File: src/rtl/uc_engine_outq.sv
// Per-engine unit-clause output queue: FWFT circular buffer with duplicate
// suppression and complementary-literal (local conflict) detection.
module uc_engine_outq #(
    parameter int DEPTH = 8,
    parameter int LIT_W = 8
) (
    input  logic                           clk,
    input  logic                           rst,
    input  logic                           eng_push,
    input  logic signed [LIT_W-1:0]        eng_lit,
    output logic                           eng_full,
    input  logic                           flush,
    input  logic                           uca_pop,
    output logic signed [LIT_W-1:0]        eng2uca_min,
    output logic                           eng2uca_valid,
    output logic                           eng2uca_empty,
    output logic                           local_conflict,
    output logic                           dup_drop,
    output logic [$clog2(DEPTH):0]         count
);

    localparam int PTR_W = $clog2(DEPTH);
    localparam int CNT_W = PTR_W + 1;
    localparam logic [CNT_W-1:0] FULL_COUNT = CNT_W'(DEPTH);
    localparam logic signed [LIT_W-1:0] MOST_NEG = {1'b1, {(LIT_W-1){1'b0}}};

    // Entries live in flops, not RAM: every slot is compared against each push.
    logic signed [LIT_W-1:0] lit_reg [DEPTH];
    logic [DEPTH-1:0]        valid_reg;
    logic [PTR_W-1:0]        rd_ptr_reg;
    logic [PTR_W-1:0]        wr_ptr_reg;
    logic [CNT_W-1:0]        count_reg;
    logic [CNT_W-1:0]        count_next;
    logic                    eng_full_reg;
    logic                    dup_drop_reg;
    logic                    conflict_reg;

    logic signed [LIT_W-1:0] neg_lit;
    logic [DEPTH-1:0]        dup_hit;
    logic [DEPTH-1:0]        comp_hit;
    logic                    is_empty;
    logic                    is_full;
    logic                    push_req;
    logic                    do_pop;
    logic                    do_push;

    assign neg_lit = -eng_lit;

    genvar gi;
    generate
        for (gi = 0; gi < DEPTH; gi++) begin : g_match
            assign dup_hit[gi]  = valid_reg[gi] && (lit_reg[gi] == eng_lit);
            assign comp_hit[gi] = valid_reg[gi] && (lit_reg[gi] == neg_lit);
        end
    endgenerate

    assign is_empty = (count_reg == '0);
    assign is_full  = (count_reg == FULL_COUNT);
    assign push_req = eng_push && (eng_lit != '0);
    assign do_pop   = uca_pop && !is_empty;
    // A full queue can still accept when the head leaves in the same cycle.
    assign do_push  = push_req && !(|dup_hit) && (!is_full || do_pop);

    always_comb begin
        count_next = count_reg;
        case ({do_push, do_pop})
            2'b10:   count_next = count_reg + 1'b1;
            2'b01:   count_next = count_reg - 1'b1;
            default: count_next = count_reg;
        endcase
    end

    always_ff @(posedge clk or posedge rst) begin
        if (rst) begin
            valid_reg    <= '0;
            rd_ptr_reg   <= '0;
            wr_ptr_reg   <= '0;
            count_reg    <= '0;
            eng_full_reg <= 1'b0;
            dup_drop_reg <= 1'b0;
            conflict_reg <= 1'b0;
        end else if (flush) begin
            valid_reg    <= '0;
            rd_ptr_reg   <= '0;
            wr_ptr_reg   <= '0;
            count_reg    <= '0;
            eng_full_reg <= 1'b0;
            dup_drop_reg <= 1'b0;
            conflict_reg <= 1'b0;
        end else begin
            // Clear-then-set ordering lets a write land on the slot being popped.
            if (do_pop) begin
                valid_reg[rd_ptr_reg] <= 1'b0;
                rd_ptr_reg            <= rd_ptr_reg + 1'b1;
            end
            if (do_push) begin
                valid_reg[wr_ptr_reg] <= 1'b1;
                wr_ptr_reg            <= wr_ptr_reg + 1'b1;
            end
            count_reg    <= count_next;
            eng_full_reg <= (count_next == FULL_COUNT);
            dup_drop_reg <= push_req && (|dup_hit);
            if (push_req && (|comp_hit))
                conflict_reg <= 1'b1;
        end
    end

    // Literal payload needs no reset; the head is masked while empty.
    always_ff @(posedge clk) begin
        if (!flush && do_push)
            lit_reg[wr_ptr_reg] <= eng_lit;
    end

    assign eng2uca_empty  = is_empty;
    assign eng2uca_valid  = !is_empty;
    assign eng2uca_min    = is_empty ? '0 : lit_reg[rd_ptr_reg];
    assign eng_full       = eng_full_reg;
    assign dup_drop       = dup_drop_reg;
    assign local_conflict = conflict_reg;
    assign count          = count_reg;

    a_no_push_when_full: assert property (@(posedge clk) disable iff (rst || flush)
        !(push_req && is_full && !uca_pop));

    a_no_most_negative: assert property (@(posedge clk) disable iff (rst)
        !(eng_push && (eng_lit == MOST_NEG)));

endmodule

File: config.mk
export PLATFORM = ihp-sg13g2
export DESIGN_NAME = uc_engine_outq
export DESIGN_NICKNAME = d
export VERILOG_FILES = /design/src/rtl/uc_engine_outq.sv
export SDC_FILE = /design/constraint.sdc
export NUM_CORES = 1
export LEC_CHECK = 0
export BUFFER_PORTS_ARGS = -buffer_cell sg13g2_buf_2
export CAP_MARGIN = 15
export CORE_AREA = 17 17 169 172
export DETAILED_ROUTE_END_ITERATION = 16
export DIE_AREA = 0 0 186 189
export MAX_ROUTING_LAYER = Metal4
export PLACE_DENSITY = 0.69
export RECOVER_POWER = 50
export SETUP_SLACK_MARGIN = 0.15
export SYNTH_ARGS = -nofsm -noshare
export SYNTH_HDL_FRONTEND = slang
export SYNTH_SLANG_ARGS = --single-unit
File: constraint.sdc
create_clock -name clk -period 3.81 [get_ports clk]
set_clock_uncertainty 0.2 [all_clocks]
set_input_delay 0.381 -clock clk [delete_from_list [all_inputs] [get_ports clk]]
set_output_delay 0.381 -clock clk [all_outputs]
set_load 0.005 [all_outputs]
File: ihp-sg13g2_excerpts/config.mk
# Some lines of ihp-sg13g2/config.mk
# A value set with ?= is a default, which the design's own settings replace.
export DONT_USE_CELLS += \
sg13g2_lgcp_1 \
sg13g2_sighold \
sg13g2_slgcp_1 \
sg13g2_dfrbp_2
export MIN_ROUTING_LAYER    ?= Metal2
export MAX_ROUTING_LAYER    ?= Metal5
File: ihp-sg13g2_excerpts/tech.lef
# Some lines of ihp-sg13g2/lef/sg13g2_tech.lef
LAYER Metal1
  TYPE ROUTING ;
  DIRECTION HORIZONTAL ;
  PITCH 0.42 ;
  WIDTH 0.16 ;
END Metal1
LAYER Metal2
  TYPE ROUTING ;
  DIRECTION VERTICAL ;
  PITCH 0.48 ;
  WIDTH 0.20 ;
END Metal2
LAYER Metal3
  TYPE ROUTING ;
  DIRECTION HORIZONTAL ;
  PITCH 0.42 ;
  WIDTH 0.20 ;
END Metal3
LAYER Metal4
  TYPE ROUTING ;
  DIRECTION VERTICAL ;
  PITCH 0.48 ;
  WIDTH 0.20 ;
END Metal4
LAYER Metal5
  TYPE ROUTING ;
  DIRECTION HORIZONTAL ;
  PITCH 0.42 ;
  WIDTH 0.20 ;
END Metal5
# Some lines of ihp-sg13g2/lef/sg13g2_stdcell.lef
SITE CoreSite
  CLASS CORE ;
  SIZE 0.48 BY 3.78 ;
END CoreSite
File: ihp-sg13g2_excerpts/setRC.tcl
# Some lines of ihp-sg13g2/setRC.tcl
# kohm/um and pF/um, for estimates until the routed wires are extracted.
set_layer_rc -layer Metal2 -resistance 2.53519E-03 -capacitance 1.69121E-04
set_layer_rc -layer Metal3 -resistance 1.54329E-03 -capacitance 1.82832E-04
set_layer_rc -layer Metal4 -resistance 6.31424E-04 -capacitance 1.66454E-04
set_layer_rc -layer Metal5 -resistance 6.84051E-04 -capacitance 8.57431E-05
set_wire_rc -signal -resistance 2.07259E-03 -capacitance 1.73072E-04
set_wire_rc -clock -resistance 2.48603E-03 -capacitance 1.44812E-04
File: ihp-sg13g2_excerpts/cells.lib
/* Excerpt of the cell library that the flow read, with its values unchanged. It holds, for a
   selection of cell families, the type with the most total area after synthesis of the first run.
   Some cells of the worst setup path after layout of the first run are included. Delay tables are
   given for some arcs of that path, cut to the rows and columns near its slews and loads. Of an
   arc's conditions, only those that set its delay on the path are kept. Other cells, attributes and
   tables are omitted. */
/* ihp-sg13g2/lib/sg13g2_stdcell_typ_1p20V_25C.lib */
library (sg13g2_stdcell_typ_1p20V_25C) {
  delay_model : table_lookup;
  capacitive_load_unit (1,pf);
  leakage_power_unit : "1pW";
  time_unit : "1ns";
  voltage_unit : "1V";
  nom_temperature : 25;
  nom_voltage : 1.2;
  operating_conditions (sg13g2_stdcell_typ_1p20V_25C) {
    process : 1;
    temperature : 25;
    voltage : 1.2;
  }
  lu_table_template (TIMING_DELAY_7x7ds1) {
    variable_1 : input_net_transition;
    variable_2 : total_output_net_capacitance;
  }
  cell (sg13g2_a21oi_1) {
    area : 9.072;
    pin (Y) {
      direction : "output";
      function : "!((A1*A2)+B1)";
      timing () {
        related_pin : "B1";
        timing_sense : negative_unate;
        timing_type : combinational;
        when : "(A1 * !A2)";
        cell_fall (TIMING_DELAY_7x7ds1) {
          index_1 ("0.0966, 0.174, 0.3294, 0.6408");
          index_2 ("0.001, 0.0234, 0.039");
          values ( \
            "0.0440485, 0.120523, 0.158282", \
            "0.0556424, 0.155019, 0.199287", \
            "0.0705636, 0.206756, 0.263456", \
            "0.0902977, 0.282609, 0.35997" \
          );
        }
      }
    }
    pin (A1) {
      direction : "input";
      capacitance : 0.00301392;
    }
    pin (A2) {
      direction : "input";
      capacitance : 0.00304949;
    }
    pin (B1) {
      direction : "input";
      capacitance : 0.00287829;
    }
  }
  cell (sg13g2_buf_1) {
    area : 7.2576;
    pin (X) {
      direction : "output";
      function : "A";
      timing () {
        related_pin : "A";
        timing_sense : positive_unate;
        timing_type : combinational;
        cell_fall (TIMING_DELAY_7x7ds1) {
          index_1 ("0.0186, 0.0966, 0.174");
          index_2 ("0.0234, 0.039, 0.0648");
          values ( \
            "0.107891, 0.142774, 0.200168", \
            "0.142136, 0.177085, 0.234525", \
            "0.163464, 0.198522, 0.256115" \
          );
        }
      }
    }
    pin (A) {
      direction : "input";
      capacitance : 0.00226339;
    }
  }
  cell (sg13g2_dfrbpq_1) {
    area : 48.9888;
    cell_leakage_power : 510.516;
    pin (Q) {
      direction : "output";
      function : "IQ";
    }
    pin (CLK) {
      direction : "input";
      capacitance : 0.00276968;
    }
    pin (D) {
      direction : "input";
      capacitance : 0.00141962;
    }
    pin (RESET_B) {
      direction : "input";
      capacitance : 0.00508666;
    }
    ff (IQ,IQN) {
      clear : "RESET_B'";
      clocked_on : "CLK";
      next_state : "D";
    }
  }
  cell (sg13g2_mux2_1) {
    area : 18.144;
    cell_leakage_power : 246.339;
    pin (X) {
      direction : "output";
      function : "(!S*A0)+(S*A1)";
      timing () {
        related_pin : "S";
        timing_sense : negative_unate;
        timing_type : combinational;
        when : "(A0 * !A1)";
        cell_fall (TIMING_DELAY_7x7ds1) {
          index_1 ("0.174, 0.3294, 0.6408");
          index_2 ("0.001, 0.0234, 0.039");
          values ( \
            "0.193266, 0.259153, 0.295551", \
            "0.223782, 0.289763, 0.326061", \
            "0.268417, 0.334422, 0.370815" \
          );
        }
      }
    }
    pin (A0) {
      direction : "input";
      capacitance : 0.00278055;
    }
    pin (A1) {
      direction : "input";
      capacitance : 0.00288461;
    }
    pin (S) {
      direction : "input";
      capacitance : 0.00505031;
    }
  }
  cell (sg13g2_nand4_1) {
    area : 10.8864;
    pin (Y) {
      direction : "output";
      function : "!(A*B*C*D)";
      timing () {
        related_pin : "D";
        timing_sense : negative_unate;
        timing_type : combinational;
        cell_rise (TIMING_DELAY_7x7ds1) {
          index_1 ("0.0186, 0.0966, 0.174");
          index_2 ("0.0234, 0.039, 0.0648");
          values ( \
            "0.100116, 0.144279, 0.215922", \
            "0.143957, 0.188561, 0.260605", \
            "0.180406, 0.228904, 0.302921" \
          );
        }
      }
    }
    pin (A) {
      direction : "input";
      capacitance : 0.00287103;
    }
    pin (B) {
      direction : "input";
      capacitance : 0.00301034;
    }
    pin (C) {
      direction : "input";
      capacitance : 0.00302907;
    }
    pin (D) {
      direction : "input";
      capacitance : 0.00299934;
    }
  }
  cell (sg13g2_or3_1) {
    area : 12.7008;
    pin (X) {
      direction : "output";
      function : "(A+B+C)";
      timing () {
        related_pin : "B";
        timing_sense : positive_unate;
        timing_type : combinational;
        cell_rise (TIMING_DELAY_7x7ds1) {
          index_1 ("0.174, 0.3294, 0.6408");
          index_2 ("0.001, 0.0234");
          values ( \
            "0.126526, 0.195142", \
            "0.163857, 0.234807", \
            "0.215214, 0.293916" \
          );
        }
      }
    }
    pin (A) {
      direction : "input";
      capacitance : 0.00259423;
    }
    pin (B) {
      direction : "input";
      capacitance : 0.00252763;
    }
    pin (C) {
      direction : "input";
      capacitance : 0.00240308;
    }
  }
  cell (sg13g2_xor2_1) {
    area : 14.5152;
    cell_leakage_power : 184.817;
    pin (X) {
      direction : "output";
      function : "(A^B)";
    }
    pin (A) {
      direction : "input";
      capacitance : 0.00574527;
    }
    pin (B) {
      direction : "input";
      capacitance : 0.00513561;
    }
  }
}
=== Word-level counts from Yosys, hierarchy flattened ===
Memory sizes are Yosys's and may differ from the RTL's.
Index checks and enable logic that the tools add are counted.

* Bits in writable memories: 64
* Bits of input ports: 13
* Flip-flop bits (word level): 21
* Logic and storage cells: 98
* Output and inout bits: 17
* Memories kept: 1

* $add $sub $neg: 5
* Reductions and logical operators: 37
* Bitwise gates (word level): 3
* Equality and inequality tests: 20
* Mux-type cells: 21
* Order comparisons: 4

{| class="wikitable"
|+ Memories
! memory !! words !! width !! read ports !! clocked after Yosys merged registers in !! write ports !! line !! text
|-
| lit_reg || 8 || 8 || 9 || 0 || 1 || 28 || <nowiki>logic signed [LIT_W-1:0] lit_reg [DEPTH];</nowiki>
|}

{| class="wikitable"
|+ Operators by type and width
! cell !! count
|-
| equality test 8 bit || 16
|-
| 2-to-1 mux 8 bit || 5
|-
| logical AND 1 bit || 25
|-
| OR reduction 8 bit || 2
|-
| 2-to-1 mux 3 bit || 4
|-
| bitwise AND 8 bit || 1
|-
| equality test 4 bit, second input constant || 2
|-
| less-than comparator 3 x 4 -> 1 bit, second input constant || 2
|-
| 2-to-1 mux 1 bit || 8
|-
| negator 8 bit || 1
|-
| inverter 8 bit || 1
|-
| bitwise OR 8 bit || 1
|-
| one-hot mux 4 bit (2 select lines) || 1
|-
| nonzero test 8 bit || 1
|-
| adder 3 x 1 -> 3 bit, second input constant || 2
|-
| demux 1 bit (select 3 bit) || 2
|-
| greater-or-equal comparator 3 x 1 -> 1 bit, second input constant || 2
|-
| nonzero test 2 bit || 3
|-
| adder 4 x 1 -> 4 bit, second input constant || 1
|-
| zero test 1 bit || 4
|-
| zero test 4 bit || 1
|-
| 2-to-1 mux 4 bit || 1
|-
| subtractor 4 x 1 -> 4 bit, second input constant || 1
|-
| equality test 2 x 1 -> 1 bit, second input constant || 1
|-
| other kinds (2) || 2
|}

=== Depth between registers and ports, before layout ===
Gate-level depths: netlist of the first run.

* Word-level depth: 11
* Depth in mapped cells: 11
* Mapped depth without buffers: 7

=== Least setup slack after synthesis of the first run ===
OpenSTA, ideal clock, no wires.

* Path kind: input -> register
* Start point: input eng_lit[6]
* End point: memory lit_reg[4][3]
* Data required time: 3.488 ns
* Path slack: 1.886 ns
* Data arrival time: 1.602 ns
* Library setup time: 0.122 ns
* Stages: 11
* Path through: buf_4 > buf_2 > nand2b_1 > and2_1 > nand4_1 > and4_1 > nand3_1 > buf_8 > nor3_2 > buf_8 > mux2_1

* Cells in the longest elaborated chain, start to end: 9
* Elaborated cells between the ends (all ways): 25
* Classes of those cells: 8 x eq/ne; 2 x mux; 15 x reduce/logical

{| class="wikitable"
|+ Ends and longest elaborated chain
! element !! line !! text
|-
| start: declaration || 10 || <nowiki>input logic signed [LIT_W-1:0] eng_lit,</nowiki>
|-
| equality test 8 bit || 52 || <nowiki>assign dup_hit[gi] = valid_reg[gi] && (lit_reg[gi] == eng_lit);</nowiki>
|-
| logical AND 1 bit || 52 ||
|-
| OR reduction 8 bit || 62 || <nowiki>assign do_push = push_req && !(|dup_hit) && (!is_full || do_pop);</nowiki>
|-
| zero test 1 bit || 62 ||
|-
| logical AND 1 bit * (2 in series) || 62 ||
|-
| logical AND 1 bit * || 110 || <nowiki>if (!flush && do_push)</nowiki>
|-
| 2-to-1 mux 1 bit * || 110 ||
|-
| 2-to-1 mux 1 bit (implied by the code) * || 111 || <nowiki>lit_reg[wr_ptr_reg] <= eng_lit;</nowiki>
|-
| end: declaration || 28 ||
|}

Every way passes the cells marked *; elsewhere a longest branch is shown, timed or not.

=== Worst setup path in the final report of the first run ===
* Start point: input eng_lit[2]
* End point: memory lit_reg[3][7]

Same word-level chain as after synthesis.

=== Cells and area after synthesis of the first run, for the excerpt's cell types ===
{| class="wikitable"
|+ Cells by type
! library cell !! count !! total area (µm²)
|-
| dfrbpq_1 || 85 || 4,164.0
|-
| mux2_1 || 89 || 1,614.8
|-
| xor2_1 || 53 || 769.3
|-
| buf_1 || 41 || 297.6
|-
| a21oi_1 || 22 || 199.6
|-
| nand4_1 || 7 || 76.2
|-
| or3_1 || 2 || 25.4
|-
| types not in the excerpt (27) || 358 || 3,960.0
|-
| total || 657 || 11,107.0
|}

=== Slew, load and delay along the final worst setup path of the first run ===
Loads are pin plus wire capacitance. Wire resistance can move a delay away from a plain table lookup.

* Path kind: input -> register
* Input arrival: 0.3810 ns

{| class="wikitable"
|+ Arcs
! library cell !! arc !! transitions !! input wire delay (ns) !! input transition (ns) !! fanout !! load (pF) !! arc delay (ns)
|-
| buf_1 || A to X || fall to fall || 0.0000 || 0.0001 || 8 || 0.0458 || 0.1489
|-
| buf_1 || A to X || fall to fall || 0.0011 || 0.1462 || 7 || 0.0329 || 0.1767
|-
| nor4_2 || C to Y || fall to rise || 0.0006 || 0.1082 || 8 || 0.0594 || 0.4698
|-
| nand3_1 || B to Y || rise to fall || 0.0020 || 0.5364 || 7 || 0.0456 || 0.5231
|-
| o21ai_1 || A2 to Y || fall to rise || 0.0004 || 0.4364 || 3 || 0.0172 || 0.3219
|-
| a21oi_1 || B1 to Y || rise to fall || 0.0002 || 0.2611 || 2 || 0.0109 || 0.1169
|-
| nand4_1 || D to Y || fall to rise || 0.0002 || 0.1230 || 8 || 0.0434 || 0.2141
|-
| or3_1 || B to X || rise to rise || 0.0012 || 0.2011 || 3 || 0.0145 || 0.1746
|-
| buf_1 || A to X || rise to rise || 0.0002 || 0.0706 || 8 || 0.0642 || 0.2505
|-
| mux2_1 || S to X || rise to fall || 0.0006 || 0.2655 || 1 || 0.0034 || 0.2184
|}

* Data arrival time: 3.0023 ns
* Data required time: 3.7873 ns
* Path slack: 0.7850 ns

==> results of run 1 <==
## placed cells by master, fill, tap and decap left out, types with 10 or more instances in the layout
cell type and instances:
nand3_1 33, nor4_1 15, and2_1 10, xor2_1 53, nor3_1 25, a22oi_1 21, o21ai_1 25, xnor2_1 37
nor2b_1 18, inv_1 28, nand3b_1 14, a21oi_1 22, dfrbpq_1 85, buf_16 16, buf_2 14, nand2b_1 15
buf_1 71, tiehi 64, mux2_1 89, nand2_1 25, nor2_1 30
## worst max-delay path, delay by kind of cell
kind | cells | cell delay (ns)
simple gates | 4 | 1.37
mux | 1 | 0.22
compound gates | 2 | 0.44
buf+inv | 3 | 0.58
## power by group through the flow
stage                     sequential, mW  combinational, mW  clock [mW]
after floorplan                     1.45              0.433           0
after global placement              1.51              0.504           0
after detailed placement            1.51              0.513           0
after CTS                           1.50              0.518       0.950
after global routing                1.52              0.565       0.986
final                               1.50              0.516       0.933
## worst max-delay path by stage
| stage | from | to | slack (ns) | depth (start not counted) |
|---|---|---|---|---|
| after floorplan | eng_lit[6] | lit_reg[4][3] | 1.89 | 11 |
| after global placement | eng_lit[2] | lit_reg[3][4] | 0.68 | 10 |
| after detailed placement | eng_lit[2] | lit_reg[3][4] | 0.59 | 10 |
| after CTS | eng_lit[2] | lit_reg[3][1] | 0.90 | 10 |
| after global routing | eng_lit[2] | lit_reg[3][7] | 0.61 | 10 |
| final | eng_lit[2] | lit_reg[3][7] | 0.78 | 10 |
## cell families after synthesis
logic type	after synthesis	share of synthesized area, %
other	1	0.0653
and+or+nand+nor	219	18.9
DFF	85	37.5
buffers and inverters	85	7.96
AOI/OAI and AO/OA	84	7.87
xor gates and xnor gates	90	11.8
muxes	93	15.9
## layout make-up
cell class,count,area (um^2)
tie,64,464
multi-input combinational,486,6040
clock inverter,11,59.9
clock buffer,17,749
timing repair buffer,85,642
sequential,85,4160
fill,1304,10700
inverter,17,92.5
## metal layers
layer   track usage (%)  up-vias  wire (um)
Metal1                -     2512          -
Metal2             22.3     2309      12000
Metal3             13.9      169       9620
Metal4            0.161        0       1030
Metal5                -        -          0
==> flow_summary.toml, run 1 <==
[pwr]
p_per_area_nw_per_um2 = 242
finalPower_mw = 2.95
combPwrFrac_pct = 17.5
p_sw_mw = 0.669
p_int_mw = 2.28
switching_share_pct = 22.7
p_leak_nw = 730
seq_power_share_pct = 50.9
peakVddDrop_mv = 2.38
power.share.clock_pct = 31.6

[detailed_routing]
routed_via_density = 6.52
antenna_left = 0
vias = 4990
wirelength_um = 22600
dr.pass1.iters = 4
post_drt_wl_per_cell_um = 29.6
drtIter0Drc = 444
route.detailed.drc = 0

[clock_tree]
cts_hold_buf = 0
cts_resized = 0
cts_tree = "done"
cts_sinks = 85
clk_pin_slew_ns = 0.03
cts_buffers = 17
cts_max_path_buffers = 2
clockRootBuffer = "buf_8"
insertion_delay_ns = 0.32
postCtsSetupBuffers = 0
htreeDepth = 4

[critical_path]
cp_max_fo = 8
cp-end-kind = "flip-flop"
slowest_stage = "nand3_1"
ff2ff_setup_slack_ns = 1.26
cp_cell_sequence = "buf_1, buf_1, nor4_2, nand3_1, o21ai_1, a21oi_1, nand4_1, or3_1, buf_1, mux2_1"
r2r-start = "lit_reg[4][3]"
worstPathRequired_ns = 3.79
critical_path_class = "in2reg"
timing.rr.end = "lit_reg[5][7]"
crit_arrival_ns = 3.00
crit_path_frequent_cell = "buf_1"
slowest_delay_ns = 0.52
rr_worst_depth = 7
setup.worst_path.start_class = "input pin"

[synthesis]
yosysMostFrequentCell = "mux2_1"
synth_area_um2 = 11100
yosysTopAreaCellShare_pct = 37.5
synth_cell_types = 34
synthTopCellsByArea = "dfrbpq_1 (37%), mux2_1 (15%), xor2_1 (6.9%)"
synth_seq_cells = 85
ys_warn_count = 1
yosysSeqAreaShare_pct = 37.5
yosys_most_used_dff = "dfrbpq_1"
synth_top_cells_by_count = "mux2_1 (89), dfrbpq_1 (85), xor2_1 (53), buf_1 (41), xnor2_1 (37)"
postSynthAreaPerCell_um2 = 16.9
synth_area_leader_cell = "dfrbpq_1"
netlist_instances = 657

[die]
core_area_um2 = 22900
die_w_um = 186
fp-row-count = 40
initial_core_util_pct = 48.4
io_pins = 30
dieArea_um2 = 35200
well_tap_count = 0
dieHeight_um = 189

[timing]
fin_crit_sh_pct = 79.4
relSlewSlack_pct = 76.8
min_period_ns = 3.03
setup_viol = 0
tightestPinTransition_ns = 0.583
grt_setup_unrepaired = "false"
hold_viol_final = 0
fin_hold_ws_ns = 0.0883
tns_ns = 0
maxSlewViolCount = 0
worst_slack_ns = 0.785
fmax_ghz = 0.331
drv_fanout = 1

[final_layout]
drive_above_1_share_pct = 4.44
postLayoutCoreUtil_pct = 53.2
syn_to_final_growth_pct = 9.93
antenna_cells = 0
fin_cells = 765
largest_reg_flops = 64
final_cell_area_um2 = 12200
nets = 769

[placement]
hpwl_um = 17700
port_buffers = 29
postPlaceCellArea_um2 = 11400
place_ws_ns = 0.592
placedCellCount = 737
gp_congestion = 0.582

[global_route]
antenna_found_initial = 0
grt-ovfl-total = 0
grt_max_degree = 17
grt_first_pass_wirelength_um = 35700
grt_use_total_pct = 12.2
first_global_vias = 5102

[status]
status = "complete, but fails checks"
violations = "max-fanout violations"

[worst_hold_path]
worstHoldPathType = "in2reg"
hold_path_startpoint = "eng_lit[4]"
whs_path_depth = 2
min_to = "lit_reg[5][4]"

[job]
drv_cap = 0
(Power assumes the default switching activity.)
==> inputs of run 2 (changes only) <==
- PLACE_DENSITY: 0.69 -> 0.72
- clock period: 3.81 -> 2.63 ns (I/O delays scaled with it)
==> flow_summary.toml, run 2 (same netlist as run 1, synthesis figures left out) <==
[detailed_routing]
post_drt_wl_per_cell_um = 29.6
routed_via_density = 6.60
dr_wl_metal3_um = 9670
wirelength_um = 23200
antenna_left = 0
wl_metal4_um = 1280
wl_metal2_um = 12200
dr.pass1.iters = 4
route.detailed.drc = 0
vias = 5161
drtIter0Drc = 454

[worst_hold_path]
whs_path_depth = 2
min_to = "lit_reg[1][0]"
worstHoldPathType = "in2reg"
hold_path_startpoint = "eng_lit[0]"

[pwr]
peakVddDrop_mv = 5.41
finalPower_mw = 4.29
p_per_area_nw_per_um2 = 347
p_leak_nw = 723

[placement]
place_ws_ns = 0.174
postPlaceCellArea_um2 = 11600
gp_congestion = 0.614
port_buffers = 29
hpwl_um = 18100

[die]
initial_core_util_pct = 48.4
die_w_um = 186
io_pins = 30
dieArea_um2 = 35200
core_area_um2 = 22900
well_tap_count = 0
fp-row-count = 40
dieHeight_um = 189

[timing]
tightestPinTransition_ns = 0.370
min_period_ns = 2.25
fin_crit_sh_pct = 85.4
hold_viol_final = 0
maxSlewViolCount = 0
fmax_ghz = 0.445
setup_viol = 0
relSlewSlack_pct = 85.2
worst_slack_ns = 0.384
drv_fanout = 1
tns_ns = 0
grt_setup_unrepaired = "false"

[final_layout]
drive_above_1_share_pct = 5.12
largest_reg_flops = 64
final_common_cell = "mux2_1"
fill_cells = 1292
antenna_cells = 0
postLayoutCoreUtil_pct = 53.9
regArea_um2 = 4160
nets = 786
syn_to_final_growth_pct = 11.3
multiInputGateArea_um2 = 6040
final_cell_mix = "mux2_1 (89), dfrbpq_1 (85), buf_1 (81), tiehi (64), xor2_1 (53)"
final_cell_area_um2 = 12400

[status]
violations = "max-fanout violations"
status = "complete, but fails checks"

[clock_tree]
htreeDepth = 4
cts_sinks = 85
clk_pin_slew_ns = 0.03
postCtsSetupBuffers = 0
cts_buffers = 17
clockRootBuffer = "buf_8"
cts_max_path_buffers = 2
cts_tree = "done"
insertion_delay_ns = 0.31

[critical_path]
r2r-start = "lit_reg[7][6]"
setup.worst_path.start_class = "flip-flop"
worstPathRequired_ns = 2.62
cp-end-kind = "flip-flop"
critical_path_class = "reg2reg"
rr_worst_depth = 9
timing.rr.end = "lit_reg[7][4]"
ff2ff_setup_slack_ns = 0.38
cp_max_fo = 8
crit_arrival_ns = 2.23

[global_route]
antenna_found_initial = 0
grt_max_degree = 17
grt-ovfl-total = 0
first_global_vias = 5192
grt_use_total_pct = 12.5
grt_first_pass_wirelength_um = 36100

[job]
drv_cap = 0
-- run 2: repair_timing --
action / 4_1_cts / 5_1_grt
hold buffers: 1 / 0
endpoints found under the hold margin: 2 / 0
resized for setup: 0 / 0
-- run 2: worst max path at each step --
| stage | cells after the start | end | slack [ns] | startpoint |
|---|---|---|---|---|
| floorplan | 11 | lit_reg[4][3] | 0.82 | eng_lit[6] |
| global placement | 11 | lit_reg[7][4] | 0.20 | eng_lit[4] |
| detailed placement | 10 | local_conflict | 0.17 | eng_lit[2] |
| CTS | 9 | lit_reg[7][4] | 0.42 | lit_reg[7][6] |
| global route | 9 | lit_reg[7][4] | 0.26 | lit_reg[4][3] |
| finish | 9 | lit_reg[7][4] | 0.38 | lit_reg[7][6] |
-- run 2: metrics by stage --
| stage | instances | hold WS [ns] |
|---|---|---|
| finish | 782 | 0.0195 |
| CTS | 782 | 0.00569 |
| global placement | 753 | 0.127 |
| floorplan | 720 | 0.0832 |
| global route | 782 | 0.000889 |
| detailed placement | 753 | 0.126 |
-- run 2: where the power goes --
part / switching (mW) / internal [mW] / total (mW)
clock network: 0.428 / 0.924 / 1.35
logic: 0.378 / 0.385 / 0.764
registers: 0.170 / 2.00 / 2.17
total: 0.977 / 3.31 / 4.29
-- run 2: layout make-up --
class | count | share of cell area [%]
clock buffer | 17 | 6.06
clock inverter | 11 | 0.484
inverter | 17 | 0.749
multi-input combinational | 486 | 48.9
sequential | 85 | 33.7
tie | 64 | 3.76
timing repair buffer | 102 | 6.40
-- run 2: metal layers --
metal   GRT usage [%]  part of all wire, %
Metal3           13.7                   42
Metal4          0.149                  5.5
Metal2           23.3                   53
Metal5              -                    0
-- run 2: critical path: stages, from the launching register on --
cell and delay (ns):
dfrbpq_1 0.26, xor2_1 0.17, nor4_1 0.07, and4_1 0.13
nor4_2 0.22, nand4_1 0.36, buf_1 0.17, nor2_1 0.07
buf_1 0.25, mux2_1 0.22
==> inputs of run 3 (changes only) <==
- PLACE_DENSITY: 0.72 -> 0.69
- clock period: 2.63 -> 2.57 ns (I/O delays scaled with it)
==> flow_summary.toml, run 3 (same netlist as run 1, synthesis figures left out) <==
[status]
status = "complete, but fails checks"
violations = "max-fanout violations"

[clock_tree]
clockRootBuffer = "buf_8"
cts_buffers = 17
cts_sinks = 85
htreeDepth = 4
clk_pin_slew_ns = 0.03
cts_max_path_buffers = 2
cts_tree = "done"
insertion_delay_ns = 0.31

[critical_path]
cp_max_fo = 8
critical_path_class = "in2reg"
crit_arrival_ns = 2.41
cp-end-kind = "flip-flop"
worstPathRequired_ns = 2.55
setup.worst_path.start_class = "input pin"
ff2ff_setup_slack_ns = 0.45

[final_layout]
syn_to_final_growth_pct = 12.7
drive_above_1_share_pct = 6.98
nets = 792
final_cell_mix = "mux2_1 (89), dfrbpq_1 (85), buf_1 (70), tiehi (64), xor2_1 (53)"
largest_reg_flops = 64
antenna_cells = 0
final_cell_area_um2 = 12500
final_common_cell = "mux2_1"

[pwr]
p_leak_nw = 724
peakVddDrop_mv = 3.93
p_per_area_nw_per_um2 = 352

[timing]
setup_viol = 0
drv_fanout = 1
tns_ns = 0
grt_setup_unrepaired = "true"
maxSlewViolCount = 0
fin_crit_sh_pct = 94.5
tightestPinTransition_ns = 0.346
fin_hold_ws_ns = 0.0397
fmax_ghz = 0.412
relSlewSlack_pct = 86.2
min_period_ns = 2.43
hold_viol_final = 0

[job]
drv_cap = 0

[placement]
port_buffers = 29
hpwl_um = 18300
gp_congestion = 0.666
postPlaceCellArea_um2 = 11600

[die]
io_pins = 30
well_tap_count = 0
core_area_um2 = 22900
die_w_um = 186
dieArea_um2 = 35200
fp-row-count = 40
initial_core_util_pct = 48.4
dieHeight_um = 189

[detailed_routing]
antenna_left = 0
drtIter0Drc = 351
routed_via_density = 6.48
post_drt_wl_per_cell_um = 29.7
wirelength_um = 23400
route.detailed.drc = 0
vias = 5106
dr.pass1.iters = 5

[worst_hold_path]
worstHoldPathType = "in2reg"

[global_route]
grt_max_degree = 17
first_global_vias = 5160
antenna_found_initial = 0
grt-ovfl-total = 0
grt_use_total_pct = 12.5
grt_first_pass_wirelength_um = 36100
## run 3: cell count changes in the layout (fill, tap and decap cells not counted), sizes merged
cell and change:
dlygate4sd3 +5, buf +1
## run 3: final timing paths
check / start / end / depth (start not counted)
max in group asynchronous: rst / wr_ptr_reg[2] / 3
min in group asynchronous: rst / eng_full / 2
hold / removal: eng_lit[5] / lit_reg[4][5] / 2
hold reg to reg: valid_reg[1] / valid_reg[1] / 2
setup reg to reg: lit_reg[4][3] / lit_reg[4][6] / 9
setup / recovery: eng_lit[4] / count[1] / 12
## run 3: critical path, cell delays in order
cell           delay [ns]
dlygate4sd3_1        0.36
buf_2                0.11
buf_2                0.14
xor2_1               0.15
nor4_1               0.28
nand4_1              0.17
and4_1               0.16
nand3_1              0.05
buf_1                0.13
buf_1                0.24
mux2_1               0.22
mux2_1               0.14
## run 3: layout make-up
type / count / area, um^2
Clock buffer: 17 / 749
Clock inverter: 11 / 59.9
Fill cell: 1251 / 10400
Inverter: 17 / 92.5
Multi-Input combinational cell: 486 / 6070
Sequential cell: 85 / 4160
Tie cell: 64 / 464
Timing Repair Buffer: 108 / 922
## run 3: metrics by stage
step                      power [mW]  worst slack [ns]  utilization [%]  cells
after floorplan                 2.79             0.770                -    720
after global placement          3.00             0.301             50.6    753
after detailed placement        3.02             0.261             50.6    753
after CTS                       4.43             0.217             54.5    786
after global routing            4.58            0.0618             54.6    788
final                           4.41             0.143             54.6    788
## run 3: where the power goes
part | switching, mW | internal (mW)
clock | 0.441 | 0.945
combinational | 0.393 | 0.403
sequential | 0.177 | 2.05
## run 3: per-layer routing
layer | wire, um | GRT usage [%] | up-vias
Metal2 | 12100 | 22.6 | 2351
Metal3 | 9910 | 14.1 | 202
Metal4 | 1370 | 0.433 | 0
Metal1 | - | - | 2553
Metal5 | 0 | - | -
## run 3: what timing repair did
item,4_1_cts,5_1_grt
hold endpoints to repair,8,1
endpoints found under the setup margin,0,42
setup buffers,0,1
hold buffers,5,1
resized for setup,0,4
